**src/rtl/step_sequencer_ctrl.sv**
```systemverilog
// step_sequencer_ctrl
//   Run controller for a WIDTH-bit stepping datapath. It issues single-cycle
//   enable pulses `a` every div+1 cycles, watches the datapath value `r`, and
//   stops when `r` equals the target. The run can be paused and resumed, or
//   aborted from the paused state. After 2^WIDTH pulses without a match, the
//   run ends with an error.
//
// Ports
//   clk     in   system clock, rising edge
//   rst     in   synchronous active-high reset
//   start   in   start (from IDLE) / resume (from HOLD), level
//   stop    in   pause (from RUN) / abort (from HOLD), level
//   div     in   pulse period minus 1, latched when a run starts
//   target  in   stop value for r, latched when a run starts
//   r       in   current datapath value (feedback)
//   a       out  registered enable pulse to the datapath
//   busy    out  high in RUN and HOLD
//   done    out  one-cycle completion pulse
//   err     out  qualifies done: 1 = pulse budget exhausted, no match
//
// The match check compares the r presented in the current cycle. With div=0
// and a registered datapath, the controller can issue one extra pulse before
// it sees the match. This behaviour is accepted.
module step_sequencer_ctrl #(
  parameter int WIDTH = 4,
  parameter int DIV_W = 8
) (
  input  logic             clk,
  input  logic             rst,
  input  logic             start,
  input  logic             stop,
  input  logic [DIV_W-1:0] div,
  input  logic [WIDTH-1:0] target,
  input  logic [WIDTH-1:0] r,
  output logic             a,
  output logic             busy,
  output logic             done,
  output logic             err
);

  typedef enum logic [1:0] {
    S_IDLE,
    S_RUN,
    S_HOLD,
    S_DONE
  } state_t;

  // Pulse budget 2^WIDTH; the counter is one bit wider so it can hold it.
  localparam logic [WIDTH:0] PULSE_MAX = {1'b1, {WIDTH{1'b0}}};

  state_t           state, state_nxt;
  logic             a_nxt, done_nxt, err_nxt;
  logic [DIV_W-1:0] presc, presc_nxt;
  logic [WIDTH:0]   pcount, pcount_nxt;
  logic [DIV_W-1:0] div_q, div_nxt;
  logic [WIDTH-1:0] tgt_q, tgt_nxt;

  always_comb begin
    // NOTE: every signal gets a default before the case so that no path
    // leaves one unassigned, which would infer a latch.
    state_nxt  = state;
    a_nxt      = 1'b0;
    done_nxt   = 1'b0;
    err_nxt    = err;
    presc_nxt  = presc;
    pcount_nxt = pcount;
    div_nxt    = div_q;
    tgt_nxt    = tgt_q;

    unique case (state)
      S_IDLE: begin
        if (start && !stop) begin
          state_nxt  = S_RUN;
          div_nxt    = div;
          tgt_nxt    = target;
          presc_nxt  = '0;
          pcount_nxt = '0;
          err_nxt    = 1'b0;
        end
      end

      S_RUN: begin
        // Priority order: pause, match, budget, pulse, count.
        if (stop) begin
          state_nxt = S_HOLD;
        end else if (r == tgt_q) begin
          state_nxt = S_DONE;
          done_nxt  = 1'b1;
          err_nxt   = 1'b0;
        end else if (pcount == PULSE_MAX) begin
          state_nxt = S_DONE;
          done_nxt  = 1'b1;
          err_nxt   = 1'b1;
        end else if (presc == div_q) begin
          a_nxt      = 1'b1;
          presc_nxt  = '0;
          pcount_nxt = pcount + 1'b1;
        end else begin
          presc_nxt = presc + 1'b1;
        end
      end

      S_HOLD: begin
        // Abort takes priority over resume when both inputs are high.
        if (stop) begin
          state_nxt  = S_IDLE;
          presc_nxt  = '0;
          pcount_nxt = '0;
        end else if (start) begin
          state_nxt = S_RUN;
        end
      end

      S_DONE: begin
        state_nxt = S_IDLE;
      end

      default: begin
        state_nxt = S_IDLE;
      end
    endcase
  end

  always_ff @(posedge clk) begin
    // NOTE: state registers use non-blocking assignment, so every flop
    // samples values that were settled before the edge.
    if (rst) begin
      state  <= S_IDLE;
      a      <= 1'b0;
      done   <= 1'b0;
      err    <= 1'b0;
      presc  <= '0;
      pcount <= '0;
      div_q  <= '0;
      tgt_q  <= '0;
    end else begin
      state  <= state_nxt;
      a      <= a_nxt;
      done   <= done_nxt;
      err    <= err_nxt;
      presc  <= presc_nxt;
      pcount <= pcount_nxt;
      div_q  <= div_nxt;
      tgt_q  <= tgt_nxt;
    end
  end

  assign busy = (state == S_RUN) || (state == S_HOLD);

endmodule

```
**config.mk**
```make
export PLATFORM = ihp-sg13g2
export DESIGN_NAME = step_sequencer_ctrl
export DESIGN_NICKNAME = d
export VERILOG_FILES = /design/src/rtl/step_sequencer_ctrl.sv
export SDC_FILE = /design/constraint.sdc
export NUM_CORES = 1
export LEC_CHECK = 0
export BUFFER_PORTS_ARGS = -buffer_cell sg13g2_buf_1
export CAP_MARGIN = 20
export CELL_PAD_IN_SITES_DETAIL_PLACEMENT = 1
export CELL_PAD_IN_SITES_GLOBAL_PLACEMENT = 2
export CORE_UTILIZATION = 35
export DETAILED_ROUTE_END_ITERATION = 7
export PLACE_DENSITY = 0.8
export REMOVE_ABC_BUFFERS = 1
export SYNTH_ARGS = -nofsm -noshare
export SYNTH_HDL_FRONTEND = slang
export SYNTH_SLANG_ARGS = --single-unit
```
**constraint.sdc**
```tcl
create_clock -name clk -period 1.6 [get_ports clk]
set_clock_uncertainty 0.15 [all_clocks]
set_input_delay 0.08 -clock clk [delete_from_list [all_inputs] [get_ports clk]]
set_output_delay 0.08 -clock clk [all_outputs]
set_load 0.01 [all_outputs]
```
Yosys cells after proc, flatten, opt, wreduce, memory -nomap -nowiden --
Cells that the tools add are included.
Storage, ports and cells: register bits 30, latch bits 0, memory bits (writable) 0, bits in read-only memories 0, output and inout port bits 4, word-level logic and storage cells 68, memories kept 0
Cells by class: $add $sub $neg 2, multipliers 0, divide/modulo/power cells 0, $lt $le $gt $ge 0, equality and inequality tests 15, shift-type cells 0, muxes and demuxes 29, bitwise gates (word level) 1, reductions and logical operators 13
Operator list (number):
- two-way mux 8 bit | 6
- two-way mux 5 bit | 6
- case mux 8 bit (3 select lines) | 1
- case mux 5 bit (3 select lines) | 1
- two-way mux 2 bit | 6
- inequality test 2 bit, second input constant | 6
- adder 8 x 1 -> 8 bit, second input constant | 1
- == test 8 bit | 1
- case mux 2 bit (4 select lines) | 1
- two-way mux 1 bit | 7
- AND reduction 7 bit | 1
- inequality test 3 bit, second input constant | 2
- AND reduction 6 bit | 1
- adder 5 x 1 -> 5 bit, second input constant | 1
- == test 5 bit, second input constant | 1
- OR reduction 5 bit | 1
- == test 2 bit, second input constant | 2
- == test 4 bit | 1
- inequality test 4 bit, second input constant | 1
- AND reduction 4 bit | 1
- AND reduction 3 bit | 1
- nonzero test 3 bit | 1
- OR reduction 3 bit | 1
- == test 2 x 1 -> 1 bit, second input constant | 1
- 8 further kinds | 8

Depth between registers and ports, before layout --
Gate-level depths: netlist (run 1).
word-level depth 6, depth in mapped cells 8, mapped depth without buffers 6

Least setup slack after synthesis (run 1) --
Ideal clock, no wire load.
path kind reg-to-reg, from reg state[0], to reg pcount[2], arrival 0.937 ns, required time 1.322 ns, setup slack 0.385 ns, stages on the path, launching flop included 7, path buffers 0, clock period less this slack 1.215 ns, cell sequence dfrbpq_1 nand2b_1 nor2_1 and3_2 and4_2 nand3_1 o21ai_1
Between the ends: longest elaborated chain between the ends 3, elaborated cells on any way between the ends 12, classes of those cells eq/ne (8); mux (1); reduce/logical (3)
RTL lines:
- from (decl) | RTL line 51 | state_t state, state_nxt;
- from (signal assigned) | RTL line 137 | state <= state_nxt;
- == test 2 x 1 -> 1 bit, or another cell as far along | RTL line 70 | unique case (state)
- inequality test 2 bit (no source line) or nonzero test 3 bit (tied branches)
- AND reduction 7 bit (no source line)
- to (signal assigned) | RTL line 142 | pcount <= pcount_nxt;
- to (decl) | RTL line 54 | logic [WIDTH:0] pcount, pcount_nxt;
Several ways; a longest one is shown, not always the timed one. A chain may end at the register's enable or synchronous reset.

Final worst setup path (run 1) --
from reg tgt_q[0], to reg presc[3]
Between the ends: longest elaborated chain between the ends 3
RTL lines:
- from (decl) | RTL line 56 | logic [WIDTH-1:0] tgt_q, tgt_nxt;
- from (signal assigned) | RTL line 144 | tgt_q <= tgt_nxt;
- == test 4 bit | RTL line 86 | end else if (r == tgt_q) begin
- inequality test 2 bit (no source line)
- AND reduction 6 bit (no source line)
- to (signal assigned) | RTL line 141 | presc <= presc_nxt;
- to (decl) | RTL line 53 | logic [DIV_W-1:0] presc, presc_nxt;
No other way between the ends.

==> results of run 1 <==
[report_power, final]
part	switching, µW	internal (µW)
clock network	185	209
logic	74.7	57.3
registers	7.62	1030
total	267	1300
[repair_timing]
| item | CTS | global route |
|---|---|---|
| hold endpoints to repair | 15 | 0 |
| hold buffers | 14 | 0 |
| endpoints found under the setup margin | 0 | 0 |
[worst max path at each step]
stage	endpoint	depth (start not counted)	startpoint
6_report	presc[3]	7	tgt_q[0]
5_1_grt	presc[3]	7	tgt_q[0]
4_1_cts	presc[4]	7	tgt_q[2]
3_5_place_dp	presc[3]	7	tgt_q[0]
3_3_place_gp	presc[4]	7	tgt_q[3]
2_1_floorplan	presc[7]	6	presc[0]
[cell families (layout without fill, tap and decap cells)]
kind of cell           Yosys count  in the layout  share of synthesized area
buffers and inverters           11             66                    0.03181
flip-flops                      30             30                     0.4862
AO/OA/AOI/OAI                   44             44                     0.1362
AND/OR/NAND/NOR                 91             91                     0.2809
other                            1             30                   0.002401
XOR/XNOR                        13             13                    0.06243
[routing by layer]
metal / share of wire / vias up / wire (µm)
Metal1: - / 827 / -
Metal2: 0.55 / 676 / 3277
Metal3: 0.44 / 9 / 2575
Metal4: 0.010 / 0 / 59
Metal5: 0 / - / 0
[worst register-to-register path, stage by stage, from the launching register on]
cell,delay [ns]
sg13g2_dfrbpq_1,0.19
sg13g2_xnor2_1,0.10
sg13g2_nand4_1,0.20
sg13g2_and3_2,0.20
sg13g2_nor2_2,0.09
sg13g2_buf_1,0.18
sg13g2_a21oi_1,0.07
sg13g2_o21ai_1,0.12
[sequential cells by signal, indices dropped and copies added (netlist names)]
signal	flops
a	1
presc	8
tgt_q	4
div_q	8
done	1
err	1
state	2
pcount	5
[cells in the final DEF (no fill, tap or decap), drive strengths merged, types with 2 or more instances in the layout]
cell         synthesis  layout
nand3                7       7
nor4                 2       2
dfrbpq              30      30
nor3                 3       3
inv                  5       7
and2                 4       4
nor2b                4       4
tiehi                1      30
buf                  6      45
nand2               37      37
or4                  8       8
nor2                10      10
o21ai               18      18
xnor2               12      12
nand2b               3       3
and4                 5       5
nand4                6       6
dlygate4sd3          0      14
a21oi               25      25
[final cells by class]
cell class / instances / share of cell area
clock buffers: 9 / 0.03440
inverters: 5 / 0.007645
multi-input cells: 148 / 0.3817
clock inverters: 2 / 0.002867
repair buffers: 50 / 0.1290
flip-flops and latches: 30 / 0.3870
tie cells: 30 / 0.05733
[stage by stage]
stage | hold WS, ns | instances | total power [µW]
3_5_place_dp | 0.1001 | 249 | 1163
6_report | 0.07363 | 274 | 1568
4_1_cts | 0.07533 | 274 | 1583
3_3_place_gp | 0.09903 | 249 | 1163
5_1_grt | 0.09058 | 274 | 1632
2_1_floorplan | -0.01728 | 213 | 1119
==> results by group, run 1 <==
Status
  • Status: complete, no violations

Detailed routing
  • Detailed-route wire length per cell: 21.58 µm
  • Detailed-route wire length: 5.912 mm
  • Length of the first detailed-routing pass in iterations: 4
  • Via count normalized by instance count: 5.518
  • DRC violation count after routing: 0
  • Number of DRC markers after the initial detailed-route iteration: 71
  • Post-route ant nets: 0
  • Via total after detailed routing: 1,512

Placed design
  • IO buf count: 23
  • Final weighted congestion in routability-driven placement: 0.4865
  • Detailed-placement wirelength estimate: 4.423 mm
  • Setup Slack @ Placement: 0.1853 ns
  • Placed inst area: 3427 µm²

Clocking
  • Maximum root-to-sink buffer count: 2
  • CTS H-tree lvls: 3
  • Number of setup buffers added after CTS: 0
  • Later-pin clock latency in the skew report: 0.22 ns
  • Cells resized by post-CTS repair: 0
  • CTS tree: done
  • Root buf cell: sg13g2_buf_4
  • Clock Pin Slew Worst Setup and Hold Paths: 0.04 ns
  • Total clock buffers created by CTS: 9
  • Count of clock tree sinks: 30

Logic synthesis
  • Cell type contributing the most total cell area after synthesis: sg13g2_dfrbpq_1
  • Sequential share of the synthesized area: 0.4862
  • Synthesized area per cell: 15.91 µm²
  • Post-synthesis sequential element count: 30
  • Most frequently used flop master after synthesis: sg13g2_dfrbpq_1
  • Cell with the most instances after synthesis: sg13g2_nand2_1
  • Yosys cell types: 30
  • Post-Syn Area: 3023 µm²
  • Top-area cell type share of the netlist area: 0.4862
  • Number of warnings reported in the yosys synthesis log: 1
  • Leading post-synthesis cells by cell area: sg13g2_dfrbpq_1 49%, sg13g2_nand2_1 8.6%, sg13g2_a21oi_1 6.9%
  • Commonest cells in the synthesized netlist: 36 x sg13g2_nand2_1, 30 x sg13g2_dfrbpq_1, 23 x sg13g2_a21oi_1
  • Post-synthesis instance total: 190

Critical path
  • WP buf/inv: 1
  • Reg2reg end: presc[3]
  • Largest fanout on the critical path: 8
  • Category of the most critical setup path: reg -> reg
  • Data required time at the worst endpoint: 1.54 ns
  • CP arrival: 1.37 ns
  • Cell with the biggest individual delay on the critical path: sg13g2_nand4_1
  • Reg2Reg Setup Slack: 0.17 ns
  • CP top delay family: simple AND/OR/NAND/NOR gates
  • Path depth of the worst reg2reg path: 7
  • Sort of element at the start of the critical path: flip-flop
  • CP endpoint kind: flip-flop
  • CP max stage delay: 0.20 ns
  • Cells along the critical path: xnor2_1 -> nand4_1 -> and3_2 -> nor2_2 -> buf_1 -> a21oi_1 -> o21ai_1
  • Startpoint of the worst-slack reg-to-reg timing path: tgt_q[0]

Power and ir drop
  • Largest voltage drop on the vdd net: 3.394 mV
  • Power per cell area: 412.9 nW/µm²
  • Static leakage power: 0.2787 µW

Layout
  • Count of filler cells inserted in the layout: 600
  • Share of cells above drive strength 1: 0.06569
  • Area of all sequential standard cells: 1470 µm²
  • Final core utilization: 0.4519
  • Multi-input logic area: 1450 µm²
  • Layout area overhead: 25.63%
  • Count of antenna diodes in the layout: 0
  • Finished Cell Area: 3798 µm²
  • Nets@finish: 294

STA
  • TNS Setup: 0 ns
  • Total count of hold-check failures in the final report: 0
  • Unrepaired setup endpoints after global routing: no
  • Maximum achievable frequency: 700.8 MHz
  • Number of failing setup endpoints in the final timing report: 0
  • Max Transition Viols Final: 0
  • Clock period minus final worst setup slack: 1.427 ns
  • Fraction of the cycle the final worst path needs: 0.8919
  • Post-route setup slack: 0.1730 ns
  • Actual slew at the worst max-slew pin: 0.2066 ns
  • Number of max-fanout violations in the final report: 0
  • Worst slew margin: 0.9176

Worst hold path
  • Path category of the worst min-delay check: in -> reg
  • Beginning of the worst hold path: rst
  • Number of cells on the worst hold path: 3
  • Worst Hold Endpoint: tgt_q[3]

Job
  • Max-capacitance violation count: 0

Floorplanning
  • Site Rows: 24
  • Total Die Area: 16,370 µm²
  • Floorplan Core Area: 8404 µm²
  • Initial Utilization: 0.3597
  • Number of top-level design ports: 24
  • Number of well taps: 0
  • Vertical die dimension: 127.9 µm
  • Die width: 127.9 µm

GRT
  • Wire length of the first global-routing pass: 9.849 mm
  • Number of global-route vias before repair: 1,637
  • GRT overflow: 0
  • Initial antenna violation count: 0
  • Metal3 GRT Util: 0.08511
  • Pin count of the biggest net entering global routing: 9
  • Global-route usage over all layers: 0.05587
  • Metal2 Use GR: 0.1454
  • Metal4 track demand over resource: 0
  • Most utilized layer in the global route result: Metal2
Note: power is estimated with default switching activity, not from simulation.
==> run 2: changes to the inputs <==
CORE_MARGIN = 22   (was not set)
CTS_CLUSTER_SIZE = 5   (was not set)
==> run 2 against run 1 <==
Via count fell by 1.5%. Setup slack got worse by 0.057 ns. Sequential cell count did not move. Core utilization rose by 0.52 points. Total power barely moved. Worst hold slack got worse by 0.043 ns. Die area rose by 15%. Non-clock buffer count rose by 2. Final cell count rose by 0.73%. Register-to-register slack got worse by 0.04 ns. First-iteration DRC count fell by 17%. Sequential share of layout area fell by 0.44 points. Critical path type is now in -> reg.
==> results by group, run 2 (synthesis gave the netlist of run 1 again) <==
GRT
  • Pin count of the biggest net entering global routing: 9
  • Wire length of the first global-routing pass: 9.835 mm
  • Number of global-route vias before repair: 1,636
  • Initial antenna violation count: 0
  • GRT overflow: 0
  • Global-route usage over all layers: 0.04753

Detailed routing
  • Via count normalized by instance count: 5.395
  • Detailed-routed wire length on Metal3: 2.617 mm
  • Via total after detailed routing: 1,489
  • Routed Metal2 length: 3.310 mm
  • DR WL Metal4: 75 µm
  • Detailed-route wire length per cell: 21.75 µm
  • Number of DRC markers after the initial detailed-route iteration: 59
  • Detailed-route wire length: 6.003 mm
  • DRC violation count after routing: 0
  • Length of the first detailed-routing pass in iterations: 4
  • Post-route ant nets: 0

Worst hold path
  • Path category of the worst min-delay check: in -> reg

Placed design
  • Count of placed standard cells including taps: 248
  • Final weighted congestion in routability-driven placement: 0.4989
  • Setup Slack @ Placement: 0.1591 ns
  • IO buf count: 23
  • Detailed-placement wirelength estimate: 4.625 mm

STA
  • Worst hold slack: 0.03097 ns
  • Worst slew margin: 0.9165
  • Maximum achievable frequency: 674.0 MHz
  • Max Transition Viols Final: 0
  • Unrepaired setup endpoints after global routing: no
  • Number of failing setup endpoints in the final timing report: 0
  • Post-route setup slack: 0.1163 ns
  • Fraction of the cycle the final worst path needs: 0.9273
  • Clock period minus final worst setup slack: 1.484 ns
  • Number of max-fanout violations in the final report: 0
  • Total count of hold-check failures in the final report: 0
  • TNS Setup: 0 ns
  • Actual slew at the worst max-slew pin: 0.2094 ns

Power and ir drop
  • Switching Power: 263.5 µW
  • Largest voltage drop on the vdd net: 2.843 mV
  • Clock power frac: 0.249
  • Final Total Pwr: 1567 µW
  • Net Sw Frac: 0.1681
  • Static leakage power: 0.2720 µW
  • Cell internal pwr: 1303 µW
  • Power per cell area: 408.0 nW/µm²
  • Portion of total power attributed to combinational logic: 0.086
  • Part of the power in registers: 0.664

Layout
  • Count of filler cells inserted in the layout: 612
  • Most common cell after layout, fill and taps aside: sg13g2_nand2_1
  • Count of antenna diodes in the layout: 0
  • Most used cells in the layout excluding fill and tap cells: 36 x sg13g2_nand2_1, 34 x sg13g2_buf_1, 30 x sg13g2_dfrbpq_1, 30 x sg13g2_tiehi, 23 x sg13g2_a21oi_1
  • Layout area overhead: 27.07%
  • Nets@finish: 296
  • Registers with the most flip-flops: div_q (8), presc (8), pcount (5)
  • Final standard cell count with taps included and fillers excluded: 276
  • Share of cells above drive strength 1: 0.06884

Clocking
  • Later-pin clock latency in the skew report: 0.22 ns
  • CTS tree: done
  • Clock Pin Slew Worst Setup and Hold Paths: 0.04 ns
  • Count of clock tree sinks: 30
  • Root buf cell: sg13g2_buf_4
  • Maximum root-to-sink buffer count: 2
  • CTS H-tree lvls: 3
  • Total clock buffers created by CTS: 9

Floorplanning
  • Site Rows: 24
  • Vertical die dimension: 136.9 µm
  • Initial Utilization: 0.3597
  • Number of top-level design ports: 24
  • Floorplan Core Area: 8404 µm²
  • Die width: 136.9 µm
  • Total Die Area: 18,750 µm²
  • Number of well taps: 0

Critical path
  • CP max stage delay: 0.37 ns
  • Cells along the critical path: dlygate4sd3_1 -> buf_1 -> nor2_1 -> and2_1 -> nand2_1 -> a21oi_1 -> dlygate4sd3_1
  • CP endpoint kind: flip-flop
  • Sort of element at the start of the critical path: input pin
  • Cell with the biggest individual delay on the critical path: sg13g2_dlygate4sd3_1
  • Most used cell along the critical path: sg13g2_dlygate4sd3_1
  • CP arrival: 1.44 ns
  • Data required time at the worst endpoint: 1.56 ns
  • Largest fanout on the critical path: 8
  • Category of the most critical setup path: in -> reg

Status
  • Status: complete, no violations

Job
  • Max-capacitance violation count: 0
run 2: changes by cell type in the layout (fill, tap and decap cells not counted), sizes merged:
| cell | previous run | this run |
|---|---|---|
| buf | 45 | 44 |
| dlygate4sd3 | 14 | 17 |
run 2: routing by layer:
| metal | global-route usage | part of all wire |
|---|---|---|
| Metal5 | 0 | 0 |
| Metal4 | 0 | 0.012 |
| Metal2 | 0.1245 | 0.55 |
| Metal3 | 0.07214 | 0.44 |
run 2: path summary, 6_finish.rpt:
path | startpoint | to | slack (ns) | cells after the start
hold reg to reg | pcount[4] | pcount[4] | 0.15 | 1
hold / removal | start | err | 0.03 | 4
setup / recovery | stop | tgt_q[2] | 0.12 | 7
setup reg to reg | tgt_q[3] | state[1] | 0.13 | 7
run 2: critical path, delay by kind of cell:
kind                   cells  cell delay (ns)
buffers and inverters      3             0.88
and+or+nand+nor            3             0.40
AOI/OAI and AO/OA          1             0.07
run 2: layout make-up:
type	instances	area (µm²)	share of cell area
inverter	5	29.03	0.007558
timing repair buffer	52	533.4	0.1389
clock buffer	9	130.6	0.03401
sequential	30	1470	0.3826
clock inverter	2	10.89	0.002834
multi-input combinational	148	1450	0.3774
tie	30	217.7	0.05668
run 2: through the flow:
stage               utilization  cell area, µm²
CTS                      0.4570            3841
global placement         0.4072            3422
floorplan                     -            3166
detailed placement       0.4072            3422
global route             0.4570            3841
finish                   0.4570            3841
run 2: power groups by stage:
stage	logic (µW)	registers, µW	clock network (µW)
2_1_floorplan	67.6	1050	0
3_3_place_gp	110	1050	0
3_5_place_dp	111	1050	0
4_1_cts	135	1040	405
5_1_grt	151	1040	438
6_report	135	1040	391
run 2: repair_timing:
action	4_1_cts	5_1_grt
hold buffers	17	0
gates resized for setup	0	0
setup buffers	0	0
hold endpoints to repair	15	0
==> run 3: changes to the inputs <==
SETUP_SLACK_MARGIN = 0.5   (was not set)
==> run 3 against run 2 <==
Critical path depth rose by 1. Sequential cell count unchanged. Clock power about the same. Setup slack gained 0.21 ns. First-iteration DRC count increased by 12%. Sequential power about the same. Final cell count is 10% higher. Maximum frequency is 16% higher. Die area did not move. Register-to-register slack improved by 0.20 ns. Cell area up 8.6%. Critical endpoint is now presc[3]. Largest power group unchanged. Highest routed layer unchanged.
==> results by group, run 3 (synthesis gave the netlist of run 1 again) <==
Status
  • Status: complete, no violations

Power and ir drop
  • Largest voltage drop on the vdd net: 2.442 mV
  • Power per cell area: 382.0 nW/µm²
  • Final Total Pwr: 1593 µW
  • Static leakage power: 0.2527 µW

Placed design
  • Detailed-placement wirelength estimate: 4.625 mm
  • Final weighted congestion in routability-driven placement: 0.4989
  • IO buf count: 23

STA
  • TNS Setup: 0 ns
  • Worst hold slack: 0.03131 ns
  • Worst slew margin: 0.9157
  • Actual slew at the worst max-slew pin: 0.2115 ns
  • Maximum achievable frequency: 784.9 MHz
  • Fraction of the cycle the final worst path needs: 0.7962
  • Total count of hold-check failures in the final report: 0
  • Number of failing setup endpoints in the final timing report: 0
  • Unrepaired setup endpoints after global routing: yes
  • Clock period minus final worst setup slack: 1.274 ns
  • Max Transition Viols Final: 0
  • Number of max-fanout violations in the final report: 0

GRT
  • Number of global-route vias before repair: 1,706
  • Pin count of the biggest net entering global routing: 9
  • Metal2 Use GR: 0.1336
  • GRT overflow: 0
  • Wire length of the first global-routing pass: 10.46 mm
  • Most utilized layer in the global route result: Metal2
  • Metal4 track demand over resource: 0
  • Global-route usage over all layers: 0.05028
  • Initial antenna violation count: 0
  • Metal3 GRT Util: 0.07491

Floorplanning
  • Floorplan Core Area: 8404 µm²
  • Number of well taps: 0
  • Number of top-level design ports: 24
  • Site Rows: 24
  • Initial Utilization: 0.3597
  • Vertical die dimension: 136.9 µm
  • Total Die Area: 18,750 µm²
  • Die width: 136.9 µm

Critical path
  • CP arrival: 1.22 ns
  • CP top delay family: simple AND/OR/NAND/NOR gates
  • Data required time at the worst endpoint: 1.55 ns
  • Cell with the biggest individual delay on the critical path: sg13g2_or4_1
  • Reg2reg end: presc[3]
  • Startpoint of the worst-slack reg-to-reg timing path: pcount[1]
  • Category of the most critical setup path: reg -> reg
  • Reg2Reg Setup Slack: 0.33 ns
  • CP max stage delay: 0.22 ns
  • WP buf/inv: 2
  • Cells along the critical path: nand2b_1 -> or4_1 -> and3_2 -> nor2_2 -> buf_8 -> buf_1 -> a21oi_2 -> o21ai_1
  • Largest fanout on the critical path: 8
  • CP endpoint kind: flip-flop
  • Sort of element at the start of the critical path: flip-flop
  • Path depth of the worst reg2reg path: 8

Detailed routing
  • DRC violation count after routing: 0
  • Via total after detailed routing: 1,608
  • Via count normalized by instance count: 5.289
  • Detailed-route wire length: 6.586 mm
  • Post-route ant nets: 0
  • Number of DRC markers after the initial detailed-route iteration: 66
  • Detailed-route wire length per cell: 21.66 µm
  • Length of the first detailed-routing pass in iterations: 4

Worst hold path
  • Worst Hold Endpoint: tgt_q[0]
  • Path category of the worst min-delay check: in -> reg
  • Number of cells on the worst hold path: 3
  • Beginning of the worst hold path: rst

Clocking
  • Root buf cell: sg13g2_buf_4
  • Count of clock tree sinks: 30
  • Later-pin clock latency in the skew report: 0.22 ns
  • Maximum root-to-sink buffer count: 2
  • Total clock buffers created by CTS: 9
  • CTS tree: done
  • Clock Pin Slew Worst Setup and Hold Paths: 0.04 ns
  • CTS H-tree lvls: 3

Job
  • Max-capacitance violation count: 0

Layout
  • Most used cells in the layout excluding fill and tap cells: 53 x sg13g2_buf_1, 35 x sg13g2_nand2_1, 30 x sg13g2_tiehi, 18 x sg13g2_o21ai_1, 18 x sg13g2_a21oi_1
  • Share of cells above drive strength 1: 0.1842
  • Count of antenna diodes in the layout: 0
  • Multi-input logic area: 1519 µm²
  • Most common cell after layout, fill and taps aside: sg13g2_buf_1
  • Count of filler cells inserted in the layout: 602
  • Registers with the most flip-flops: div_q (8), presc (8), pcount (5)
  • Nets@finish: 324
  • Layout area overhead: 38.00%
  • Area of all sequential standard cells: 1493 µm²
[run 3: worst max-delay path by stage]
stage	startpoint	endpoint	slack (ns)	cells after the start
after global placement	tgt_q[3]	presc[1]	0.21	7
final	pcount[1]	presc[3]	0.33	8
after global routing	presc[1]	presc[7]	0.24	7
after CTS	pcount[1]	pcount[3]	0.34	7
after floorplan	presc[0]	presc[7]	0.37	6
after detailed placement	tgt_q[3]	presc[1]	0.16	7
[run 3: per-stage QoR]
step           std cells    util  cell area (µm²)  setup slack [ns]
2_1_floorplan        213       -             3166            0.3652
3_3_place_gp         248  0.4072             3422            0.2076
3_5_place_dp         248  0.4072             3422            0.1591
4_1_cts              292  0.4778             4015            0.3438
5_1_grt              304  0.4963             4171            0.2440
6_report             304  0.4963             4171            0.3260
[run 3: layout make-up]
| type | count | area share |
|---|---|---|
| repair buffers | 80 | 0.1849 |
| clock inverters | 2 | 0.002610 |
| flip-flops and latches | 30 | 0.3580 |
| inverters | 5 | 0.006960 |
| tie cells | 30 | 0.05220 |
| multi-input cells | 148 | 0.3641 |
| clock buffers | 9 | 0.03132 |
[run 3: power breakdown]
part | total (µW) | internal, µW | switching, µW
clock network | 390 | 209 | 181
registers | 1040 | 1040 | 6.95
logic | 159 | 75.9 | 83.5
[run 3: worst min-delay path, stage by stage]
cell            delay, ns
sg13g2_buf_1         0.08
sg13g2_buf_1         0.15
sg13g2_a21oi_1       0.05
[run 3: per-layer routing]
metal,vias up,share of wire,wire [µm]
Metal1,886,-,-
Metal2,710,0.58,3798
Metal3,12,0.41,2731
Metal4,0,0.0085,56
Metal5,-,0,0
[run 3: timing repair]
action | CTS | global route
pin swaps | 23 | 19
hold buffers | 16 | 0
endpoints found under the hold margin | 15 | 0
setup endpoints to repair | 24 | 27
resized for setup | 21 | 19
setup buffers | 17 | 12
